[src/rtl/cnt_chk_log_fifo.sv]
// cnt_chk_log_fifo: sync FIFO holding error log entries; push when full succeeds only with a pop
module cnt_chk_log_fifo #(
  parameter int W = 8,
  parameter int DEPTH = 4
) (
  input  logic         CLK,
  input  logic         RST,
  input  logic         flush,
  input  logic         push,
  input  logic         pop,
  input  logic [W-1:0] din,
  output logic [W-1:0] dout,
  output logic         full,
  output logic         empty
);
  localparam int AW = $clog2(DEPTH);
  logic [W-1:0] mem [DEPTH];
  logic [AW-1:0] wr, rd;
  logic [AW:0] cnt;
  logic do_push, do_pop;
  assign full = cnt == (AW+1)'(DEPTH);
  assign empty = cnt == '0;
  assign do_pop = pop && !empty;
  assign do_push = push && (!full || do_pop);
  assign dout = empty ? '0 : mem[rd];
  always_ff @(posedge CLK) begin
    if (RST || flush) begin
      wr <= '0;
      rd <= '0;
      cnt <= '0;
    end else begin
      wr <= wr + AW'(do_push);
      rd <= rd + AW'(do_pop);
      cnt <= cnt + (AW+1)'(do_push) - (AW+1)'(do_pop);
    end
  end
  always_ff @(posedge CLK)
    if (do_push && !RST && !flush) mem[wr] <= din;
endmodule

[config.mk]
export PLATFORM = ihp-sg13g2
export DESIGN_NAME = cnt_chk_log_fifo
export DESIGN_NICKNAME = d
export VERILOG_FILES = /design/src/rtl/cnt_chk_log_fifo.sv
export SDC_FILE = /design/constraint.sdc
export NUM_CORES = 1
export LEC_CHECK = 0
export BUFFER_PORTS_ARGS = -buffer_cell sg13g2_buf_4
export CORE_AREA = 30 30 109 112
export DETAILED_ROUTE_END_ITERATION = 8
export DIE_AREA = 0 0 139 142
export PLACE_DENSITY = 0.85
export SYNTH_ARGS = -nofsm -noshare
export SYNTH_HDL_FRONTEND = slang
export SYNTH_SLANG_ARGS = --single-unit
export TNS_END_PERCENT = 5
[constraint.sdc]
create_clock -name CLK -period 1.3 [get_ports CLK]
set_clock_uncertainty 0.15 [all_clocks]
set_input_delay 0.195 -clock CLK [delete_from_list [all_inputs] [get_ports CLK]]
set_output_delay 0.195 -clock CLK [all_outputs]
set_load 0.005 [all_outputs]
# ---- Word level (Yosys, flattened, before mapping)
# Memories as Yosys holds them, arrays and structs flattened. A register that Yosys moved wholly into a read port is not among the register bits.
# Index checks and enable logic that the tools add are counted.
dict set report totals {
  register_bits 7
  ram_bits 32
  inputBits 13
  wordCells 24
  mem_count 1
}
# memory depth word_bits read_ports rd_clocked_by_memory_dff write_ports line
set memory_table {}
lappend memory_table {mem 4 8 1 1 1 17} ;# logic [W-1:0] mem [DEPTH];
dict set report classes {
  n_addsub 4
  eq_ne 1
  n_mux 4
  n_reduce_logical 11
}
# operator n
set ops {}
lappend ops {{2-to-1 mux 8 bit} 1}
lappend ops {{adder 2 x 1 -> 2 bit} 2}
lappend ops {{logical AND 1 bit} 4}
lappend ops {{logical NOT 1 bit} 4}
lappend ops {{adder 3 x 1 -> 3 bit} 1}
lappend ops {{equality test 3 bit, second input constant} 1}
lappend ops {{logical NOT 3 bit} 1}
lappend ops {{subtractor 3 x 1 -> 3 bit} 1}
lappend ops {{logical OR 1 bit} 2}
lappend ops {{2-to-1 mux 1 bit} 2}
lappend ops {{2-to-1 mux 2 bit} 1}

# ---- Logic depth before layout (Yosys ltp)
# Gate-level depths: netlist of the first run.
dict set report depth {
  ltp_word 9
  ltp_mapped 5
  ltp_nobuf 4
}

# ---- Worst setup path before layout of the first run
# Ideal clock, no wire load.
dict set report synth_timing {
  kind {reg-to-reg}
  startpoint {register cnt[2]}
  endpoint {memory mem[3][0]}
  setup_ns 0.122
  t_arrival_ns 0.792
  t_required_ns 1.028
  path_slack_ns 0.237
  stages_incl_launch_ff 6
  period_less_slack_ns 1.063
  path_cell_list {dfrbpq_1 > nor2b_2 > a21oi_2 > and3_1 > buf_8 > mux2_1}
}
dict set report synth_via {
  elab_chain_cells 9
  word_cells_on_any_way 11
}
# item line
set synth_lines {}
lappend synth_lines {{start: declaration} 19} ;# logic [AW:0] cnt;
lappend synth_lines {{start signal: assignment} 34} ;# cnt <= cnt + (AW+1)'(do_push) - (AW+1)'(do_pop);
lappend synth_lines {{logical NOT 3 bit} 22} ;# assign empty = cnt == '0;
lappend synth_lines {{logical NOT 1 bit} 23} ;# assign do_pop = pop && !empty;
lappend synth_lines {{logical AND 1 bit} 23}
lappend synth_lines {{logical OR 1 bit (*)} 24} ;# assign do_push = push && (!full || do_pop);
lappend synth_lines {{logical AND 1 bit (*)} 24}
lappend synth_lines {{logical AND 1 bit (*) (2 in series)} 38} ;# if (do_push && !RST && !flush) mem[wr] <= din;
lappend synth_lines {{2-to-1 mux 1 bit (*)} 38}
lappend synth_lines {{2-to-1 mux 1 bit (implied by the code) (*)} 38}
lappend synth_lines {{end: declaration} 17}
# Mark *: on every way between the ends. The rest lies on a longest branch, timed or not.

# ---- Final worst setup path of the first run
dict set report layout_timing {
  startpoint {register cnt[0]}
  endpoint {output port dout[7]}
}
dict set report layout_via {
  elab_chain_cells 2
}
# item line
set layout_lines {}
lappend layout_lines {{logical NOT 3 bit} 22}
lappend layout_lines {{2-to-1 mux 8 bit} 25} ;# assign dout = empty ? '0 : mem[rd];
lappend layout_lines {{end: declaration} 12} ;# output logic [W-1:0] dout,
# Every way passes these cells.

==> results.py, run 1 <==
metrics = {
    "sta": {
        "drv_fanout": 0,
        "final.min_clock_period_ns": 1.28,
        "timing.fmax_mhz": 782,
        "finalCritPeriodShare": 0.984,
        "setup_viol": 0,
        "slew_viol_final": 0,
        "rsz0062_at_grt": "yes",
        "maxSlewHeadroom": 0.906,
        "finalHoldViolations": 0,
        "tns_ns": 0,
        "worst_pin_slew_ns": 0.236,
    },
    "synthesis": {
        "netlist.area_leader.share": 0.560,
        "mappedNetlistArea_mm2": 0.00341,
        "synth_top_area_cell": "dfrbpq_1",
        "ys_seq_area_frac": 0.560,
        "ys.warnings.count": 1,
        "synth_cell_types": 29,
        "synthTopCellsByArea": "dfrbpq_1 56%, mux2_1 17%, mux4_1 8.9%",
        "avgSynthCellArea_um2": 24.7,
        "ys.flop_type": "dfrbpq_1",
        "ys_ff_latch": 39,
        "syn_inst": 138,
    },
    "global_route": {
        "grt_overflow_total": 0,
        "metal2_usage": 0.110,
        "grtUsagemetal4": 0,
        "grt_max_degree": 9,
        "use_metal3": 0.0599,
        "grt_busiest_layer": "Metal2",
        "grt_pass1_vias": 1283,
        "grt_pass1_wl_mm": 8.68,
        "grt_antenna_before_repair": 0,
        "grtUsageTotal": 0.0408,
    },
    "power_and_ir_drop": {
        "power.leakage_nw": 157,
        "switchingPower_w": 0.000385,
        "seqPwrFrac": 0.701,
        "ir_drop_uv": 4210,
        "power_density_mw_per_mm2": 611,
        "clockPowerShare": 0.197,
        "p_int_w": 0.00222,
        "combinationalPowerShare": 0.102,
        "swShare": 0.148,
    },
    "clock_tree": {
        "postCtsHoldBufs": 0,
        "clkTransAtPathRegs_ns": 0.04,
        "cts_buffers": 9,
        "worstSkewPairLatency_ns": 0.22,
        "cts_buffer_depth": 2,
        "numClockSinks": 39,
        "htreeDepth": 3,
        "root_buffer": "buf_4",
        "cts_tree": "built",
    },
    "final_layout": {
        "final_area_mm2": 0.00427,
        "drive_gt1_frac": 0.248,
        "area_delta_synth_final_pct": 25.0,
        "mostFrequentLayoutCell": "tiehi",
        "fillers": 269,
        "n_antenna_cell": 0,
        "num-nets-final": 228,
        "mostFrequentLayoutCells": "39 x tiehi, 36 x dfrbpq_1, 32 x mux2_1",
    },
    "drt": {
        "wl_per_cell_um": 27.0,
        "viasPerCell": 5.71,
        "final_antenna_net_count": 0,
        "drt_iter0_markers": 66,
        "drc": 0,
        "routed_wirelength_mm": 5.77,
        "first_pass_iters": 4,
        "vias": 1222,
    },
    "placement": {
        "dp_hpwl_mm": 4.45,
        "place_congestion": 0.504,
        "placed_area_mm2": 0.00402,
        "io_buffers": 22,
    },
    "floorplanning": {
        "dieHeight_um": 142,
        "coreArea_mm2": 0.00625,
        "io_pins": 23,
        "floorplan.tapcells": 0,
        "initial_core_util": 0.546,
        "die_w_um": 139,
        "num_rows": 21,
        "dieArea_mm2": 0.0197,
    },
    "critical_path": {
        "rr_startpoint": "cnt[2]",
        "critPathMaxFanout": 3,
        "cp-end-kind": "output port",
        "start_kind": "flip-flop",
        "critical_path_class": "reg2out",
        "crit_path_start": "cnt[0]",
        "required_ns": 0.95,
        "arrival_ns": 0.93,
    },
    "worst_hold_path": {
        "min-delay-start": "din[1]",
        "hp-class": "in2reg",
    },
    "status": {
        "status": "complete, no violations",
    },
    "run": {
        "maxCapViolations": 0,
    },
}
==> synthesized netlist by cell type (3+ instances only) <==
cell      number
dfrbpq_1      39
mux2_1        32
nor2b_1       11
mux4_1         8
nor2_1         6
a21oi_1        3
and3_1         3
nand2_1        3
o21ai_1        3
==> path summary, 6_finish.rpt <==
check,end,slack [ns],depth (start not counted)
max,dout[7],0.02,5
min,mem[3][1],0.02,2
max reg2reg,mem[3][3],0.10,4
min reg2reg,mem[0][5],0.17,1
==> worst max-delay path, cell delays in order, from the launching register on <==
cell and delay (ns):
dfrbpq_2 0.20, buf_8 0.08, nor3_2 0.18, buf_2 0.14, nor2b_1 0.04, buf_4 0.07
==> registers in the layout, indices dropped and copies added, names as in the netlist <==
| signal | cells |
|---|---|
| rd | 2 |
| mem | 32 |
| wr | 2 |
| cnt | 3 |
==> power groups by stage <==
stage | registers (W) | logic, W | clock network [W]
6_report | 0.00183 | 0.000266 | 0.000514
3_5_place_dp | 0.00184 | 0.000245 | 0
4_1_cts | 0.00183 | 0.000253 | 0.000527
5_1_grt | 0.00183 | 0.000285 | 0.000572
2_1_floorplan | 0.00183 | 0.000175 | 0
3_3_place_gp | 0.00184 | 0.000237 | 0
==> layout make-up <==
| class | instances | area [µm²] | area share |
|---|---|---|---|
| clock buffers | 9 | 131 | 0.0306 |
| inverters | 1 | 5.44 | 0.00128 |
| tie cells | 39 | 283 | 0.0664 |
| multi-input cells | 91 | 1420 | 0.333 |
| repair buffers | 34 | 506 | 0.119 |
| flip-flops and latches | 39 | 1920 | 0.449 |
| clock inverters | 1 | 5.44 | 0.00128 |
==> routing by layer <==
layer	share of wire	wire (µm)	up-vias
Metal5	0	0	-
Metal4	0.0081	47	0
Metal3	0.40	2300	8
Metal2	0.59	3420	565
Metal1	-	-	649
==> kinds of logic (layout without fill, tap and decap cells) <==
group,after synthesis,count (layout),synth area share
multiplexers,40,40,0.259
flip-flops,39,39,0.560
AND/OR/NAND/NOR,38,38,0.105
AO/OA/AOI/OAI,10,10,0.0319
buffers and inverters,7,45,0.0287
XOR/XNOR,3,3,0.0128
other,1,39,0.00213
==> repair_timing <==
item,4_1_cts,5_1_grt
setup buffers,2,1
resized for setup,7,9
setup endpoints to repair,9,17
pin swaps,1,1
==> through the flow <==
stage | util | power [W] | std cells | setup WS, ns | hold WS, ns
global placement | 0.643 | 0.00208 | 201 | 0.0438 | 0.159
CTS | 0.672 | 0.00261 | 213 | 0.00373 | 0.0141
finish | 0.683 | 0.00261 | 214 | 0.0209 | 0.0230
detailed placement | 0.643 | 0.00209 | 201 | 0.0214 | 0.161
floorplan | - | 0.00200 | 176 | 0.237 | 0.149
global route | 0.683 | 0.00269 | 214 | -0.0462 | 0.00471
No activity file was read; power rests on OpenSTA's default activity.
==> run 2: changes to the inputs <==
--- a/config.mk
+++ b/config.mk
@@ -6,9 +6,11 @@
 export NUM_CORES = 1
 export LEC_CHECK = 0
 export BUFFER_PORTS_ARGS = -buffer_cell sg13g2_buf_4
-export CORE_AREA = 30 30 109 112
+export CELL_PAD_IN_SITES_DETAIL_PLACEMENT = 1
+export CELL_PAD_IN_SITES_GLOBAL_PLACEMENT = 1
+export CORE_AREA = 30 30 115 118
 export DETAILED_ROUTE_END_ITERATION = 8
-export DIE_AREA = 0 0 139 142
+export DIE_AREA = 0 0 145 148
 export PLACE_DENSITY = 0.85
 export SYNTH_ARGS = -nofsm -noshare
 export SYNTH_HDL_FRONTEND = slang
==> results.py, run 2 (synthesis results as in run 1) <==
metrics = {
    "run": {
        "maxCapViolations": 0,
    },
    "drt": {
        "routed_wirelength_mm": 6.44,
        "drc": 0,
        "wl_per_cell_um": 29.4,
        "first_pass_iters": 4,
        "final_antenna_net_count": 0,
        "vias": 1217,
        "drt_iter0_markers": 61,
        "viasPerCell": 5.56,
    },
    "final_layout": {
        "mostFrequentLayoutCell": "tiehi",
        "area_delta_synth_final_pct": 25.5,
        "regMostFlops": "mem",
        "n_antenna_cell": 0,
        "num-nets-final": 233,
        "fillers": 447,
        "largest_reg_flops": 32,
        "drive_gt1_frac": 0.260,
        "mostFrequentLayoutCells": "39 x tiehi, 34 x dfrbpq_1, 32 x mux2_1, 32 x buf_4, 9 x buf_1",
        "reg_top3": "mem (32), cnt (3)",
    },
    "global_route": {
        "grt_max_degree": 9,
        "grtUsageTotal": 0.0428,
        "grt_overflow_total": 0,
        "grt_antenna_before_repair": 0,
        "grt_pass1_wl_mm": 10.0,
        "grt_pass1_vias": 1420,
    },
    "sta": {
        "finalHoldViolations": 0,
        "timing.fmax_mhz": 799,
        "setup_viol": 0,
        "drv_fanout": 0,
        "final.min_clock_period_ns": 1.25,
        "holdWs_ns": 0.0227,
        "rsz0062_at_grt": "yes",
        "finalCritPeriodShare": 0.963,
        "tns_ns": 0,
        "slew_viol_final": 0,
        "maxSlewHeadroom": 0.911,
        "worst_pin_slew_ns": 0.223,
    },
    "worst_hold_path": {
        "hold_end": "mem[3][1]",
        "worst_hold_path.num_cells": 2,
        "hp-class": "in2reg",
        "min-delay-start": "din[1]",
    },
    "critical_path": {
        "cp_cell_sequence": "buf_8 > mux4_1 > nor2b_2 > buf_4",
        "critPathMaxFanout": 6,
        "slowest_stage": "dfrbpq_2",
        "required_ns": 0.95,
        "rr_startpoint": "cnt[0]",
        "start_kind": "flip-flop",
        "rr_worst_depth": 6,
        "regToRegEndpoint": "mem[2][1]",
        "slowest_delay_ns": 0.20,
        "r2r_setup_slack_ns": 0.14,
        "crit_family": "flip-flops",
        "cp.depth": 4,
        "critical_path_class": "reg2out",
        "arrival_ns": 0.91,
        "critPathBufInv": 2,
        "cp-end-kind": "output port",
    },
    "power_and_ir_drop": {
        "power.leakage_nw": 198,
        "ir_drop_uv": 2220,
        "power_density_mw_per_mm2": 610,
    },
    "clock_tree": {
        "root_buffer": "buf_4",
        "clkTransAtPathRegs_ns": 0.04,
        "cts_buffers": 9,
        "cts_buffer_depth": 2,
        "cts_tree": "built",
        "numClockSinks": 39,
        "worstSkewPairLatency_ns": 0.22,
        "htreeDepth": 3,
    },
    "floorplanning": {
        "floorplan.tapcells": 0,
        "num_rows": 23,
        "io_pins": 23,
        "die_w_um": 145,
        "dieArea_mm2": 0.0215,
        "coreArea_mm2": 0.00734,
        "initial_core_util": 0.465,
        "dieHeight_um": 148,
    },
    "status": {
        "status": "complete, no violations",
    },
    "placement": {
        "dp_hpwl_mm": 5.10,
        "place_congestion": 0.493,
        "io_buffers": 22,
    },
}
run 2: changes by cell type in the layout (fill, tap and decap cells not counted), sizes merged:
cell  before  now
buf       43   48
run 2: layer usage:
metal | track usage | wire, µm
Metal2 | 0.116 | 3960
Metal4 | 0 | 16
Metal5 | 0 | 0
Metal3 | 0.0622 | 2460
run 2: stage by stage:
step	power [W]	area [µm²]	setup WS [ns]	instances	util
2_1_floorplan	0.00200	3690	0.237	176	-
3_3_place_gp	0.00208	4040	0.163	205	0.549
6_report	0.00261	4280	0.0479	219	0.583
3_5_place_dp	0.00210	4040	0.0959	205	0.549
5_1_grt	0.00270	4280	-0.00665	219	0.583
4_1_cts	0.00262	4230	0.00871	216	0.575
run 2: cell type report:
type	count	area, µm²	area share
clock buffers	9	131	0.0305
multi-input cells	91	1420	0.331
clock inverters	1	5.44	0.00127
flip-flops and latches	39	1920	0.448
inverters	1	5.44	0.00127
tie cells	39	283	0.0661
repair buffers	39	521	0.122
run 2: where the power goes:
part	internal (W)	switching, W
sequential	0.00178	0.0000464
clock	0.000256	0.000258
combinational	0.000185	0.0000862
total	0.00222	0.000391
run 2: worst reg2reg max path: cells and delay by family, from the launching register on:
kind | cells | stage delay (ns)
compound gates | 1 | 0.10
buf+inv | 2 | 0.21
flops | 1 | 0.20
mux | 1 | 0.19
simple gates | 2 | 0.21
run 2: worst max path at each step:
stage / slack [ns] / to / startpoint
5_1_grt: -0.007 / dout[6] / rd[0]
6_report: 0.05 / dout[0] / rd[0]
4_1_cts: 0.009 / dout[0] / rd[1]
3_5_place_dp: 0.1 / mem[2][1] / cnt[0]
3_3_place_gp: 0.16 / mem[3][0] / cnt[0]
2_1_floorplan: 0.24 / mem[3][0] / cnt[2]
run 2: repair_timing:
item	4_1_cts	5_1_grt
gates resized for setup	12	8
hold buffers	0	0
setup buffers	1	3
hold endpoints to repair	0	0
endpoints found under the setup margin	9	9
==> run 3: changes to the inputs <==
--- a/config.mk
+++ b/config.mk
@@ -5,13 +5,14 @@
 export SDC_FILE = /design/constraint.sdc
 export NUM_CORES = 1
 export LEC_CHECK = 0
+export ABC_AREA = 1
 export BUFFER_PORTS_ARGS = -buffer_cell sg13g2_buf_4
 export CELL_PAD_IN_SITES_DETAIL_PLACEMENT = 1
 export CELL_PAD_IN_SITES_GLOBAL_PLACEMENT = 1
-export CORE_AREA = 30 30 115 118
+export CORE_AREA = 30 30 119 122
 export DETAILED_ROUTE_END_ITERATION = 8
-export DIE_AREA = 0 0 145 148
-export PLACE_DENSITY = 0.85
+export DIE_AREA = 0 0 149 152
+export PLACE_DENSITY = 0.86
 export SYNTH_ARGS = -nofsm -noshare
 export SYNTH_HDL_FRONTEND = slang
 export SYNTH_SLANG_ARGS = --single-unit
==> results.py, run 3 <==
metrics = {
    "status": {
        "status": "complete, no violations",
    },
    "drt": {
        "first_pass_iters": 3,
        "drt_iter0_markers": 62,
        "routed_wirelength_mm": 6.90,
        "viasPerCell": 5.33,
        "wl_per_cell_um": 22.0,
        "drc": 0,
        "metal4_wirelength_um": 29,
        "highest_layer": "Metal4",
        "final_antenna_net_count": 0,
        "wl_metal2_mm": 4.00,
        "vias": 1668,
        "wl_metal3_mm": 2.87,
    },
    "final_layout": {
        "fin_cells": 313,
        "n_antenna_cell": 0,
        "largest_reg_flops": 32,
        "final_area_mm2": 0.00453,
        "fillers": 577,
        "drive_gt1_frac": 0.259,
        "regMostFlops": "mem",
        "mostFrequentLayoutCells": "44 x o21ai_1, 39 x tiehi, 36 x nand2_1",
        "reg_top3": "mem (32), cnt (3)",
        "area_delta_synth_final_pct": 27.2,
        "mostFrequentLayoutCell": "o21ai_1",
        "num-nets-final": 327,
    },
    "clock_tree": {
        "postCtsHoldBufs": 0,
        "numClockSinks": 39,
        "cts_buffer_depth": 2,
        "cts_buffers": 9,
        "htreeDepth": 3,
        "clkTransAtPathRegs_ns": 0.04,
        "cts_tree": "built",
        "worstSkewPairLatency_ns": 0.23,
        "root_buffer": "buf_4",
    },
    "worst_hold_path": {
        "hp-class": "in2reg",
        "min-delay-start": "pop",
        "hold_end": "rd[0]",
        "worst_hold_path.num_cells": 3,
    },
    "synthesis": {
        "synth.cells.most_frequent": "44 x o21ai_1, 39 x dfrbpq_1, 36 x nand2_1",
        "avgSynthCellArea_um2": 15.5,
        "mappedNetlistArea_mm2": 0.00356,
        "synth_top_area_cell": "dfrbpq_1",
        "ys.warnings.count": 1,
        "syn_inst": 229,
        "ys_ff_latch": 39,
        "yosysMostFrequentCell": "o21ai_1",
        "ys.flop_type": "dfrbpq_1",
        "netlist.area_leader.share": 0.537,
        "synthTopCellsByArea": "dfrbpq_1 54%, o21ai_1 11%, nand2_1 7.3%",
        "synth_cell_types": 24,
        "ys_seq_area_frac": 0.537,
    },
    "sta": {
        "finalCritPeriodShare": 0.972,
        "rsz0062_at_grt": "yes",
        "finalHoldViolations": 0,
        "maxSlewHeadroom": 0.938,
        "drv_fanout": 0,
        "timing.fmax_mhz": 791,
        "tns_ns": 0,
        "slew_viol_final": 0,
        "setup_viol": 0,
        "worst_pin_slew_ns": 0.154,
        "final.min_clock_period_ns": 1.26,
    },
    "critical_path": {
        "crit_top_cell": "a21oi_2",
        "slowest_stage": "dfrbpq_2",
        "cp_cell_sequence": "inv_8 > buf_2 > a21oi_2 > o21ai_1 > a21oi_2 > buf_8",
        "required_ns": 0.95,
        "slowest_delay_ns": 0.22,
        "regToRegEndpoint": "cnt[2]",
        "critical_path_class": "reg2out",
        "critPathMaxFanout": 8,
        "rr_startpoint": "cnt[1]",
        "r2r_setup_slack_ns": 0.08,
        "rr_worst_depth": 8,
        "arrival_ns": 0.92,
        "start_kind": "flip-flop",
        "cp-end-kind": "output port",
    },
    "placement": {
        "io_buffers": 22,
        "place_inst": 302,
        "place_congestion": 0.479,
        "dp_hpwl_mm": 5.44,
        "placed_area_mm2": 0.00422,
    },
    "floorplanning": {
        "dieHeight_um": 152,
        "num_rows": 24,
        "die_w_um": 149,
        "coreArea_mm2": 0.00801,
        "initial_core_util": 0.444,
        "floorplan.tapcells": 0,
        "io_pins": 23,
        "dieArea_mm2": 0.0226,
    },
    "global_route": {
        "grt_antenna_before_repair": 0,
        "grt_overflow_total": 0,
        "grt_max_degree": 9,
        "grtUsageTotal": 0.0427,
        "grt_pass1_wl_mm": 10.9,
        "grt_pass1_vias": 1790,
    },
    "power_and_ir_drop": {
        "power.leakage_nw": 207,
        "power_density_mw_per_mm2": 589,
        "total_power_w": 0.00267,
        "ir_drop_uv": 3790,
    },
    "run": {
        "maxCapViolations": 0,
    },
}
## run 3: changes by cell type in the layout (fill, tap and decap cells not counted), sizes merged, moves of 12 or more
cell	previous run	this run
inv	2	30
o21ai	3	44
a21oi	5	20
mux2	32	0
nand2	5	44
nand2b	2	18
nand3	0	12
## run 3: logic make-up after synthesis
logic type,count (synthesis),share of synthesized area
flops,39,0.537
other cells,1,0.00204
buf+inv,37,0.0765
simple gates,86,0.212
xor+xnor,2,0.00816
compound gates,64,0.165
## run 3: metal layers
| metal | GRT usage | vias up |
|---|---|---|
| Metal1 | - | 899 |
| Metal2 | 0.110 | 763 |
| Metal3 | 0.0653 | 6 |
| Metal4 | 0 | 0 |
| Metal5 | 0 | - |
## run 3: timing repair
action / CTS / global route
resized for setup: 14 / 21
setup buffers: 0 / 1
pin swaps: 0 / 6
endpoints found under the setup margin: 8 / 17
## run 3: cell type report
class	instances	area, µm²	area share
Clock inverter	1	5.44	0.00120
Sequential cell	39	1920	0.424
Tie cell	39	283	0.0625
Multi-Input combinational cell	152	1410	0.311
Clock buffer	9	131	0.0289
Inverter	29	180	0.0397
Timing Repair Buffer	44	604	0.133
## run 3: critical path, delay by kind of cell, from the launching register on
kind | cells | cell delay (ns)
compound gates | 3 | 0.24
flops | 1 | 0.22
buf+inv | 3 | 0.22
## run 3: worst max path at each step
stage | start | end | slack, ns
detailed placement | cnt[1] | cnt[2] | 0.06
global placement | cnt[1] | mem[3][5] | 0.12
global route | rd[0] | dout[6] | -0.05
floorplan | cnt[1] | cnt[2] | 0.21
finish | rd[0] | dout[0] | 0.04
CTS | rd[0] | dout[0] | -0.003
## run 3: through the flow
| step | setup WS [ns] | hold WS (ns) | utilization |
|---|---|---|---|
| 5_1_grt | -0.0496 | 0.0185 | 0.565 |
| 4_1_cts | -0.00280 | 0.0174 | 0.550 |
| 3_5_place_dp | 0.0573 | 0.129 | 0.527 |
| 2_1_floorplan | 0.208 | 0.115 | - |
| 3_3_place_gp | 0.118 | 0.125 | 0.527 |
| 6_report | 0.0362 | 0.0244 | 0.565 |
## run 3: where the power goes
group          internal, W  switching [W]  total, W
Combinational     0.000152       0.000144  0.000297
Sequential         0.00180      0.0000455   0.00185
Clock             0.000256       0.000267  0.000523
Total              0.00221       0.000457   0.00267
